<file path="config.mk">
export PLATFORM = ihp-sg13g2
export DESIGN_NAME = pipe_hazard_ctrl
export DESIGN_NICKNAME = d
export VERILOG_FILES = /design/src/rtl/pipe_ctrl_pkg.sv /design/src/rtl/pipe_scoreboard.sv /design/src/rtl/pipe_hazard_ctrl.sv
export SDC_FILE = /design/constraint.sdc
export NUM_CORES = 1
export LEC_CHECK = 0
export BUFFER_PORTS_ARGS = -buffer_cell sg13g2_buf_2
export CORE_ASPECT_RATIO = 1.5
export CORE_MARGIN = 25
export CORE_UTILIZATION = 45
export DETAILED_ROUTE_END_ITERATION = 8
export PLACE_DENSITY = 0.7
export SKIP_CTS_REPAIR_TIMING = 1
export SLEW_MARGIN = 10
export SYNTH_ARGS = -nofsm -noshare
export SYNTH_HDL_FRONTEND = slang
export SYNTH_SLANG_ARGS = --single-unit
export TNS_END_PERCENT = 10
</file>
<file path="constraint.sdc">
create_clock -name clk -period 1.45 [get_ports clk]
set_clock_uncertainty 0.1 [all_clocks]
set_input_delay 0.29 -clock clk [delete_from_list [all_inputs] [get_ports clk]]
set_output_delay 0.29 -clock clk [all_outputs]
set_load 0.05 [all_outputs]
</file>
<file path="src/rtl/pipe_ctrl_pkg.sv">
// Shared constants and scoreboard entry type for the pipeline hazard controller.
package pipe_ctrl_pkg;

  localparam int unsigned IF_S     = 0;
  localparam int unsigned ID_S     = 1;
  localparam int unsigned EX_S     = 2;
  localparam int unsigned FWD_RF   = 0;
  // Widest register address the scoreboard entry can hold; narrower RA_W is zero-extended.
  localparam int unsigned RA_W_MAX = 8;

  typedef struct packed {
    logic                valid;
    logic [RA_W_MAX-1:0] rd;
    logic                is_load;
  } sb_entry_t;

endpackage

</file>
<file path="src/rtl/pipe_scoreboard.sv">
// Destination scoreboard for stages EX..WB with a youngest-match encoder per source operand.
module pipe_scoreboard
  import pipe_ctrl_pkg::*;
#(
  parameter int unsigned NSTAGE = 5,
  parameter int unsigned RA_W   = 5,
  parameter int unsigned FW_W   = 2
) (
  input  logic                 clk,
  input  logic                 rst_n,
  input  sb_entry_t            ex_entry,
  input  logic [1:0][RA_W-1:0] src,
  output logic [1:0]           hit_c,
  output logic [1:0]           load_hit_c,
  output logic [1:0][FW_W-1:0] code_c
);

  localparam int unsigned NENT   = NSTAGE - 2;
  localparam int unsigned NMATCH = NSTAGE - 3;

  sb_entry_t sb [NENT];

  // Stages at EX and beyond never stall, so the scoreboard shifts every cycle.
  always_ff @(posedge clk or negedge rst_n) begin
    if (!rst_n) begin
      for (int i = 0; i < int'(NENT); i++) sb[i] <= '0;
    end else begin
      sb[0] <= ex_entry;
      for (int i = 1; i < int'(NENT); i++) sb[i] <= sb[i-1];
    end
  end

  // Scan oldest to youngest so the youngest matching producer wins; WB is excluded.
  always_comb begin
    hit_c      = '0;
    load_hit_c = '0;
    code_c     = '0;
    for (int j = 0; j < 2; j++) begin
      for (int e = int'(NMATCH) - 1; e >= 0; e--) begin
        if (sb[e].valid && sb[e].rd == RA_W_MAX'(src[j])) begin
          hit_c[j]      = 1'b1;
          load_hit_c[j] = sb[e].is_load && (e < int'(NMATCH) - 1);
          code_c[j]     = FW_W'(e + int'(EX_S) - 1);
        end
      end
    end
  end

endmodule

</file>
<file path="src/rtl/pipe_hazard_ctrl.sv">
// Pipeline control: RAW hazard stalls, EX forward selects, branch flushes and perf counters.
module pipe_hazard_ctrl
  import pipe_ctrl_pkg::*;
#(
  parameter int unsigned NSTAGE = 5,
  parameter int unsigned RA_W   = 5,
  parameter bit          FWD_EN = 1'b1,
  parameter int unsigned CNT_W  = 16,
  localparam int unsigned FW_W  = $clog2(NSTAGE - 2)
) (
  input  logic              clk,
  input  logic              rst_n,
  input  logic              id_valid,
  input  logic [RA_W-1:0]   id_rs,
  input  logic [RA_W-1:0]   id_rt,
  input  logic              id_rs_used,
  input  logic              id_rt_used,
  input  logic [RA_W-1:0]   id_rd,
  input  logic              id_regwrite,
  input  logic              id_memrd,
  input  logic              ex_branch_taken,
  output logic              pc_en,
  output logic [NSTAGE-2:0] stage_en,
  output logic [NSTAGE-2:0] stage_flush,
  output logic [FW_W-1:0]   fwd_a,
  output logic [FW_W-1:0]   fwd_b,
  output logic [CNT_W-1:0]  stall_cnt,
  output logic [CNT_W-1:0]  flush_cnt
);

  logic [1:0]           used_c;
  logic [1:0]           hit_c;
  logic [1:0]           load_hit_c;
  logic [1:0][FW_W-1:0] code_c;
  logic                 raw_c;
  logic                 load_use_c;
  logic                 stall_c;
  logic                 advance_c;
  sb_entry_t            ex_entry_c;

  pipe_scoreboard #(
    .NSTAGE (NSTAGE),
    .RA_W   (RA_W),
    .FW_W   (FW_W)
  ) u_sb (
    .clk        (clk),
    .rst_n      (rst_n),
    .ex_entry   (ex_entry_c),
    .src        ({id_rt, id_rs}),
    .hit_c      (hit_c),
    .load_hit_c (load_hit_c),
    .code_c     (code_c)
  );

  // Hazard decision; a taken branch overrides and discards any stall request.
  always_comb begin
    used_c     = {id_rt_used, id_rs_used};
    raw_c      = 1'b0;
    load_use_c = 1'b0;
    for (int j = 0; j < 2; j++) begin
      if (id_valid && used_c[j] && hit_c[j]) begin
        raw_c = 1'b1;
        if (load_hit_c[j]) load_use_c = 1'b1;
      end
    end
    stall_c   = (FWD_EN ? load_use_c : raw_c) && !ex_branch_taken;
    advance_c = !stall_c && !ex_branch_taken;

    ex_entry_c.valid   = advance_c && id_valid && id_regwrite && (id_rd != '0);
    ex_entry_c.rd      = RA_W_MAX'(id_rd);
    ex_entry_c.is_load = id_memrd;
  end

  // Enables and flushes follow the hazard decision in the same cycle; held off in reset.
  always_comb begin
    pc_en       = 1'b0;
    stage_en    = '0;
    stage_flush = '0;
    if (rst_n) begin
      pc_en    = !stall_c;
      stage_en = '1;
      if (stall_c) stage_en[IF_S] = 1'b0;
      if (ex_branch_taken) begin
        stage_flush[IF_S] = 1'b1;
        stage_flush[ID_S] = 1'b1;
      end else if (stall_c) begin
        stage_flush[ID_S] = 1'b1;
      end
    end
  end

  always_ff @(posedge clk or negedge rst_n) begin
    if (!rst_n) begin
      fwd_a <= '0;
      fwd_b <= '0;
    end else if (FWD_EN && advance_c && id_valid) begin
      fwd_a <= (id_rs_used && hit_c[0]) ? code_c[0] : FW_W'(FWD_RF);
      fwd_b <= (id_rt_used && hit_c[1]) ? code_c[1] : FW_W'(FWD_RF);
    end else begin
      fwd_a <= FW_W'(FWD_RF);
      fwd_b <= FW_W'(FWD_RF);
    end
  end

  // Saturating performance counters.
  always_ff @(posedge clk or negedge rst_n) begin
    if (!rst_n) begin
      stall_cnt <= '0;
      flush_cnt <= '0;
    end else begin
      if (stall_c && stall_cnt != '1) stall_cnt <= stall_cnt + CNT_W'(1);
      if (ex_branch_taken && flush_cnt != '1) flush_cnt <= flush_cnt + CNT_W'(1);
    end
  end

endmodule

</file>
==> results.yml, run 1 <==
die:
  die_h_um: 170
  num_rows: 31
  start_util: 0.466
  die_area_mm2: 0.0221
  ios: 68
  core_mm2: 0.00928
  nWellTaps: 0
  die_w_um: 130
yosys:
  synth_cell_type_count: 27
  ys_warn_count: 1
  synth-seq-cells: 49
  synth-main-ff-cell: "dfrbpq_1"
  yosysMostFrequentCell: "dfrbpq_1"
  synth_top_area_cell: "dfrbpq_1"
  synth_area_per_cell_um2: 20.0
  synthCells: 216
  yosysTopAreaCellShare: 0.555
  synth_area_mm2: 0.00432
  netlist_top_cells_area: "dfrbpq_1 (56%), xor2_1 (10%), xnor2_1 (4.4%)"
  seq_area_frac_synth: 0.555
  netlist_top_cells_count: "dfrbpq_1 (49), xor2_1 (30), nand4_1 (13), xnor2_1 (13)"
cts:
  clock_path_buffers: 2
  h-tree-depth: 3
  cts_root_buffer: "buf_4"
  insertion_delay_ns: 0.23
  clk_pin_slew_ns: 0.05
  cts_made_buffers: 9
  tritoncts: "done"
  clock-sinks: 49
finish:
  syn2layout_area_growth_pct: 24.8
  stdcell_area_mm2: 0.00539
  fin_nets: 347
  layout-drive-gt1-share: 0.301
  diodes: 0
route:
  drtAntennaViolNets: 0
  drt_iter0_markers: 104
  wirelength_mm: 8.53
  viasPerCell: 5.66
  dr.pass1.iters: 4
  wire_per_inst_um: 25.9
  drc: 0
  vias: 1862
timing:
  setup_viol_count_final: 3
  hold_slack_ns: 0.0458
  fmax_mhz: 616
  hold_violations: 0
  maxSlewHeadroom: 0.837
  fin_crit_ns: 1.62
  worst_slack_ns: -0.173
  rsz0062_at_grt: "yes"
  drv_fanout: 0
  worst_pin_slew_ns: 0.409
  finalCritPeriodShare: 1.12
  drv_slew: 0
critical_path:
  crit_buf_inv: 1
  path_max_fanout: 3
  cpMaxStageDelayCell: "dfrbpq_2"
  r2r-start: "u_sb.sb[24]"
  start_kind: "flip-flop"
  arrival_ns: 1.23
  startpoint: "u_sb.sb[24]"
  r2r-end: "stall_cnt[9]"
  r2r.worst_path.cells: 8
  path_cells: "xor2_1 -> nor4_2 -> a22oi_1 -> nor2_2 -> a21o_1 -> buf_8"
  crit_family: "simple AND/OR/NAND/NOR gates"
  cp.depth: 6
  path_class: "flip-flop to primary output"
  critPathCaptureType: "primary output"
  crit_end: "stage_flush[1]"
  required_ns: 1.06
  r2r_slack_ns: 0.02
  max_stage_delay_ns: 0.20
global_route:
  grt_max_degree: 9
  grt_pass1_wl_mm: 13.0
  antenna_found_initial: 0
  grt_overflow: 0
  grtUsageTotal: 0.0533
  grt_pass1_vias: 1963
place:
  dpl-instance-area_mm2: 0.00510
  portBuffers: 65
  gp_congestion: 0.537
  dp_hpwl_mm: 6.92
run_status:
  violations: "negative setup slack"
  outcome: "finished, violations left"
power:
  p_leak_nw: 272
  ir_drop_mv: 5.99
  power.density_mw_per_mm2: 557
worst_hold_path:
  worstHoldPathCells: 1
  hp-class: "primary input to flip-flop"
flow_run:
  cap_violations: 0
[sequential cells by signal (all words and copies together), names as in the netlist]
name	count
flush_cnt	16
fwd_a	2
fwd_b	2
stall_cnt	16
u_sb.sb	13
[how the worst min path moves through the flow]
stage	startpoint	end	slack (ns)
after floorplan	u_sb.sb[29]	u_sb.sb[19]	0.12
after global placement	u_sb.sb[24]	u_sb.sb[14]	0.13
after detailed placement	u_sb.sb[23]	u_sb.sb[13]	0.13
after CTS	id_memrd	u_sb.sb[20]	0.03
after global routing	id_memrd	u_sb.sb[20]	0.01
final	id_memrd	u_sb.sb[20]	0.05
[kinds of logic (layout without fill, tap and decap cells)]
logic type | count (synthesis) | after routing | synth area share
buffers and inverters | 19 | 131 | 0.0403
flip-flops | 49 | 49 | 0.555
XOR/XNOR | 43 | 43 | 0.144
AND/OR/NAND/NOR | 90 | 90 | 0.218
other | 1 | 2 | 0.00168
multiplexers | 4 | 4 | 0.0168
AO/OA/AOI/OAI | 10 | 10 | 0.0239
[layout make-up]
class	count	area (um^2)
Inverter	9	49.0
Clock inverter	7	38.1
Tie cell	2	14.5
Multi-Input combinational cell	147	1830
Timing Repair Buffer	106	924
Clock buffer	9	131
Fill cell	496	3890
Sequential cell	49	2400
[placed cells by master, fill, tap and decap left out]
cell,synthesis,final
a21o_1,3,3
a21oi_1,2,1
a21oi_2,0,1
a22oi_1,1,1
and2_1,4,4
and3_1,7,7
and4_1,7,7
buf_1,7,35
buf_2,0,68
buf_4,2,11
buf_8,0,1
dfrbpq_1,49,47
dfrbpq_2,0,2
inv_1,9,16
mux2_1,4,4
nand2_1,10,10
nand2b_1,4,4
nand3_1,9,9
nand4_1,13,13
nor2_1,10,8
nor2_2,0,2
nor2b_1,4,4
nor3_1,6,1
nor3_2,2,7
nor4_1,10,6
nor4_2,3,7
o21ai_1,4,4
or3_1,1,1
tielo,1,2
xnor2_1,13,13
xor2_1,30,30
[metrics by stage]
stage / setup slack [ns] / setup TNS [ns] / utilization / instances / total power, mW
3_3_place_gp: -0.117 / -1.24 / 0.549 / 311 / 2.49
2_1_floorplan: -0.128 / -0.173 / - / 217 / 2.31
5_1_grt: -0.281 / -1.08 / 0.581 / 329 / 3.12
4_1_cts: -0.231 / -0.703 / 0.568 / 327 / 3.02
6_report: -0.173 / -0.505 / 0.581 / 329 / 3.01
3_5_place_dp: -0.160 / -1.57 / 0.549 / 311 / 2.49
[metal layers]
layer   GRT usage  up-vias  wire length (um)
Metal3     0.0721       20              3240
Metal5          0        -                 0
Metal1          -     1009                 -
Metal2      0.152      833              5200
Metal4          0        0                89
[power by group]
| group | internal (mW) | switching [mW] |
|---|---|---|
| Clock | 0.243 | 0.292 |
| Combinational | 0.158 | 0.296 |
| Sequential | 1.94 | 0.0791 |
| Total | 2.34 | 0.668 |
Power figures use the tool's default switching activity.
==> run 2, diff against run 1 <==
--- a/config.mk
+++ b/config.mk
@@ -10,7 +10,7 @@
 export CORE_MARGIN = 25
 export CORE_UTILIZATION = 45
 export DETAILED_ROUTE_END_ITERATION = 8
-export PLACE_DENSITY = 0.7
+export PLACE_DENSITY = 0.71
 export SKIP_CTS_REPAIR_TIMING = 1
 export SLEW_MARGIN = 10
 export SYNTH_ARGS = -nofsm -noshare
==> run 2 against run 1 <==
The run still ends with negative setup slack unresolved. Sequential share of layout area fell by 0.20 points. Critical path depth did not move. Sequential cell count did not move. Final area rose by 0.61%. Register-to-register slack barely moved. Clock-buffer cell count did not move. Largest power group unchanged.
==> results.yml, run 2 (synthesis results as in run 1) <==
route:
  vias: 1799
  drc: 0
  dr.pass1.iters: 4
  wirelength_mm: 8.72
  wire_per_inst_um: 26.6
  viasPerCell: 5.48
  drt_iter0_markers: 89
  drtAntennaViolNets: 0
run_status:
  violations: "negative setup slack"
  outcome: "finished, violations left"
timing:
  maxSlewHeadroom: 0.830
  finalCritPeriodShare: 1.12
  drv_slew: 0
  fmax_mhz: 617
  hold_violations: 0
  setup_viol_count_final: 3
  setup_tns_ns: -0.489
  worst_slack_ns: -0.170
  drv_fanout: 0
  fin_crit_ns: 1.62
  worst_pin_slew_ns: 0.426
  rsz0062_at_grt: "yes"
critical_path:
  path_class: "flip-flop to primary output"
  start_kind: "flip-flop"
  path_cells: "xor2_1 -> nor4_2 -> a22oi_1 -> nor2_2 -> a21o_1 -> buf_8"
  max_stage_delay_ns: 0.20
  crit_family: "simple AND/OR/NAND/NOR gates"
  arrival_ns: 1.23
  path_max_fanout: 3
  crit_buf_inv: 1
  critPathCaptureType: "primary output"
  required_ns: 1.06
  cpMaxStageDelayCell: "dfrbpq_2"
global_route:
  antenna_found_initial: 0
  grt_pass1_vias: 1908
  grt_max_degree: 9
  grt_overflow: 0
  grtUsageTotal: 0.0541
  grt_pass1_wl_mm: 12.9
die:
  ios: 68
  num_rows: 31
  core_mm2: 0.00928
  die_h_um: 170
  start_util: 0.466
  nWellTaps: 0
  die_area_mm2: 0.0221
  die_w_um: 130
cts:
  clk_pin_slew_ns: 0.05
  cts_made_buffers: 9
  h-tree-depth: 3
  clock_path_buffers: 2
  cts_root_buffer: "buf_4"
  insertion_delay_ns: 0.24
  tritoncts: "done"
  clock-sinks: 49
worst_hold_path:
  hp-class: "primary input to flip-flop"
finish:
  diodes: 0
  fin_nets: 346
  most-common-layout-cells: "buf_2 (68), dfrbpq_1 (45), buf_1 (32)"
  postLayoutCoreUtil: 0.585
  syn2layout_area_growth_pct: 25.5
  reg_top3: "flush_cnt x16, stall_cnt x16, u_sb.sb x13"
  fillers: 505
  stdcell_area_mm2: 0.00543
  layout-drive-gt1-share: 0.314
  fin_cells: 328
  layout_commonest_cell: "buf_2"
power:
  power.density_mw_per_mm2: 556
  switchingPower_mw: 0.674
  seqPwrFrac: 0.669
  p_comb_frac: 0.152
  power_frac_clock: 0.179
  switching_share: 0.224
  p_leak_nw: 268
  ir_drop_mv: 8.86
  p_int_mw: 2.34
place:
  dpl-instance-area_mm2: 0.00511
  dp_hpwl_mm: 6.93
  dp_cells: 309
  gp_congestion: 0.532
  portBuffers: 65
flow_run:
  cap_violations: 0
## run 2: per-layer routing
layer / share of wire / global-route usage / up-vias / routed length [um]
Metal1: - / - / 1010 / -
Metal2: 0.61 / 0.152 / 761 / 5340
Metal3: 0.37 / 0.0737 / 28 / 3220
Metal4: 0.018 / 0.000628 / 0 / 161
Metal5: 0 / 0 / - / 0
## run 2: power groups by stage
stage / Sequential, mW / Clock, mW / Combinational (mW)
final: 2.02 / 0.541 / 0.458
after global placement: 2.03 / 0 / 0.453
after floorplan: 2.18 / 0 / 0.136
after CTS: 2.01 / 0.555 / 0.458
after global routing: 2.03 / 0.605 / 0.489
after detailed placement: 2.04 / 0 / 0.457
## run 2: worst reg2reg max path, stage by stage (launching register included)
cell and delay [ns]:
dfrbpq_1 0.24, nand4_1 0.22, o21ai_1 0.42, buf_1 0.16
nor3_2 0.04, buf_1 0.07, nor2b_1 0.05
## run 2: final timing paths
| check | start | to | slack [ns] | cells after the start |
|---|---|---|---|---|
| max | u_sb.sb[25] | stage_flush[1] | -0.17 | 6 |
| min in group asynchronous | rst_n | u_sb.sb[12] | 0.32 | 2 |
| max in group asynchronous | rst_n | u_sb.sb[24] | 0.59 | 4 |
| min | id_memrd | u_sb.sb[20] | 0.03 | 1 |
| min reg2reg | u_sb.sb[24] | u_sb.sb[14] | 0.13 | 0 |
| max reg2reg | stall_cnt[12] | stall_cnt[5] | 0.01 | 6 |
## run 2: final cells by class
class                   count  area [um^2]  area share
repair buffers            105          949       0.175
inverters                   9         49.0     0.00903
flip-flops and latches     49         2410       0.444
tie cells                   2         14.5     0.00267
clock inverters             7         38.1     0.00702
multi-input cells         147         1840       0.339
clock buffers               9          131      0.0241
## run 2: per-stage QoR
stage	hold slack (ns)	power (mW)	setup WS (ns)
after floorplan	0.118	2.31	-0.128
after detailed placement	0.133	2.50	-0.167
after global placement	0.129	2.49	-0.124
final	0.0341	3.02	-0.170
after CTS	0.0237	3.03	-0.256
after global routing	0.00296	3.12	-0.279
==> run 3, diff against run 2 <==
==> constraint.sdc (replaced) <==
create_clock -name clk -period 1.9 [get_ports clk]
set_clock_uncertainty 0.1 [all_clocks]
set_input_delay 0.38 -clock clk [delete_from_list [all_inputs] [get_ports clk]]
set_output_delay 0.38 -clock clk [all_outputs]
set_load 0.05 [all_outputs]
==> run 3 against run 2 <==
The flow now finishes without violations. Global-route usage fell by 0.086 points. Final area shrank 6.0%. Total power down 25%. Register-to-register slack better by 0.18 ns. Clock-buffer cell count unchanged. Core utilization fell by 3.5 points. Setup slack better by 0.29 ns. Cell count down 7.0%. Critical endpoint unchanged. Largest cell class unchanged. Largest power group unchanged. Highest routed layer is now Metal5.
==> results.yml, run 3 (synthesis results as in run 1) <==
run_status:
  outcome: "finished clean"
global_route:
  antenna_found_initial: 0
  grt_pass1_vias: 1827
  grt_pass1_wl_mm: 12.7
  grt_max_degree: 9
  grtUsageTotal: 0.0532
  grt_overflow: 0
route:
  route.metal4.wl_um: 166
  drtAntennaViolNets: 0
  vias: 1811
  wire_per_inst_um: 27.3
  wirelength_mm: 8.32
  dr.pass1.iters: 4
  wl_metal3_mm: 3.21
  drt_iter0_markers: 110
  drc: 0
  wl_metal2_mm: 4.94
  viasPerCell: 5.94
  highest_layer: "Metal5"
place:
  dp_hpwl_mm: 6.83
  portBuffers: 65
  gp_congestion: 0.521
  dp_cells: 288
timing:
  drv_fanout: 0
  worst_pin_slew_ns: 0.337
  hold_violations: 0
  fin_crit_ns: 1.78
  drv_slew: 0
  maxSlewHeadroom: 0.865
  fmax_mhz: 563
  setup_viol_count_final: 0
  finalCritPeriodShare: 0.935
power:
  seqPwrFrac: 0.680
  ir_drop_mv: 3.97
  p_leak_nw: 284
  p_int_mw: 1.77
  switching_share: 0.221
  p_comb_frac: 0.142
  power.density_mw_per_mm2: 446
  switchingPower_mw: 0.504
  power_frac_clock: 0.179
  finalPower_mw: 2.28
finish:
  most-common-layout-cells: "buf_2 (67), dfrbpq_1 (49), xor2_1 (30)"
  layout_commonest_cell: "buf_2"
  reg_top3: "flush_cnt x16, stall_cnt x16, u_sb.sb x13"
  seq_area_mm2: 0.00240
  diodes: 0
  fillers: 517
  syn2layout_area_growth_pct: 18.0
  multi_input_area_mm2: 0.00175
  layout-drive-gt1-share: 0.272
  fin_cells: 305
  fin_nets: 323
critical_path:
  critPathCaptureType: "primary output"
  required_ns: 1.42
  path_class: "flip-flop to primary output"
  start_kind: "flip-flop"
  arrival_ns: 1.30
  path_max_fanout: 3
die:
  core_mm2: 0.00928
  die_w_um: 130
  die_h_um: 170
  die_area_mm2: 0.0221
  ios: 68
  nWellTaps: 0
  num_rows: 31
  start_util: 0.466
flow_run:
  cap_violations: 0
worst_hold_path:
  hp-class: "primary input to flip-flop"
cts:
  clock-sinks: 49
  cts_made_buffers: 9
  insertion_delay_ns: 0.23
  clk_pin_slew_ns: 0.05
  cts_root_buffer: "buf_4"
  tritoncts: "done"
  clock_path_buffers: 2
  h-tree-depth: 3
run 3: cell count changes in the layout (fill, tap and decap cells not counted), moves of 3 or more:
cell      change
buf_1        -17
buf_8         -3
dfrbpq_1      +4
dfrbpq_2      -4
nor3_1        +4
nor3_2        -4
nor4_1        +5
nor4_2        -5
run 3: metal layers:
| layer | GRT usage | up-vias |
|---|---|---|
| Metal3 | 0.0699 | 45 |
| Metal2 | 0.153 | 801 |
| Metal1 | - | 963 |
| Metal4 | 0.000838 | 2 |
| Metal5 | 0 | - |
run 3: path summary, 6_finish.rpt:
check,start,end,slack [ns],depth (start not counted)
max,u_sb.sb[25],stage_flush[1],0.12,6
min,id_memrd,u_sb.sb[20],0.13,1
max reg2reg,u_sb.sb[25],stall_cnt[14],0.19,8
min reg2reg,u_sb.sb[24],u_sb.sb[14],0.15,0
max in group asynchronous,rst_n,stall_cnt[7],0.70,5
min in group asynchronous,rst_n,u_sb.sb[21],0.28,1
run 3: power by group through the flow:
| stage | registers (mW) | logic, mW | clock network, mW |
|---|---|---|---|
| floorplan | 1.66 | 0.102 | 0 |
| global placement | 1.56 | 0.323 | 0 |
| detailed placement | 1.56 | 0.327 | 0 |
| finish | 1.55 | 0.323 | 0.407 |
| global route | 1.56 | 0.347 | 0.458 |
| CTS | 1.55 | 0.327 | 0.419 |
run 3: worst max-delay path: stages (launching register included):
cell and delay (ns):
dfrbpq_1 0.21, xor2_1 0.12, nor4_2 0.19, a22oi_1 0.16
nor2_2 0.11, a21o_1 0.12, buf_2 0.14
run 3: area by class of cell:
class | count | share of cell area
flip-flops and latches | 49 | 0.471
multi-input cells | 147 | 0.343
repair buffers | 82 | 0.141
clock buffers | 9 | 0.0256
inverters | 9 | 0.00961
clock inverters | 7 | 0.00747
tie cells | 2 | 0.00285
run 3: per-stage QoR:
step	cell area, um^2	setup TNS, ns	utilization	hold slack [ns]	setup WS [ns]
final	5100	0	0.550	0.130	0.124
after global routing	5100	-0.00253	0.550	0.0942	-0.00253
after CTS	5090	0	0.548	0.116	0.0482
after detailed placement	4920	0	0.530	0.136	0.0685
after global placement	4920	0	0.530	0.129	0.106
after floorplan	4340	0	-	0.118	0.0256
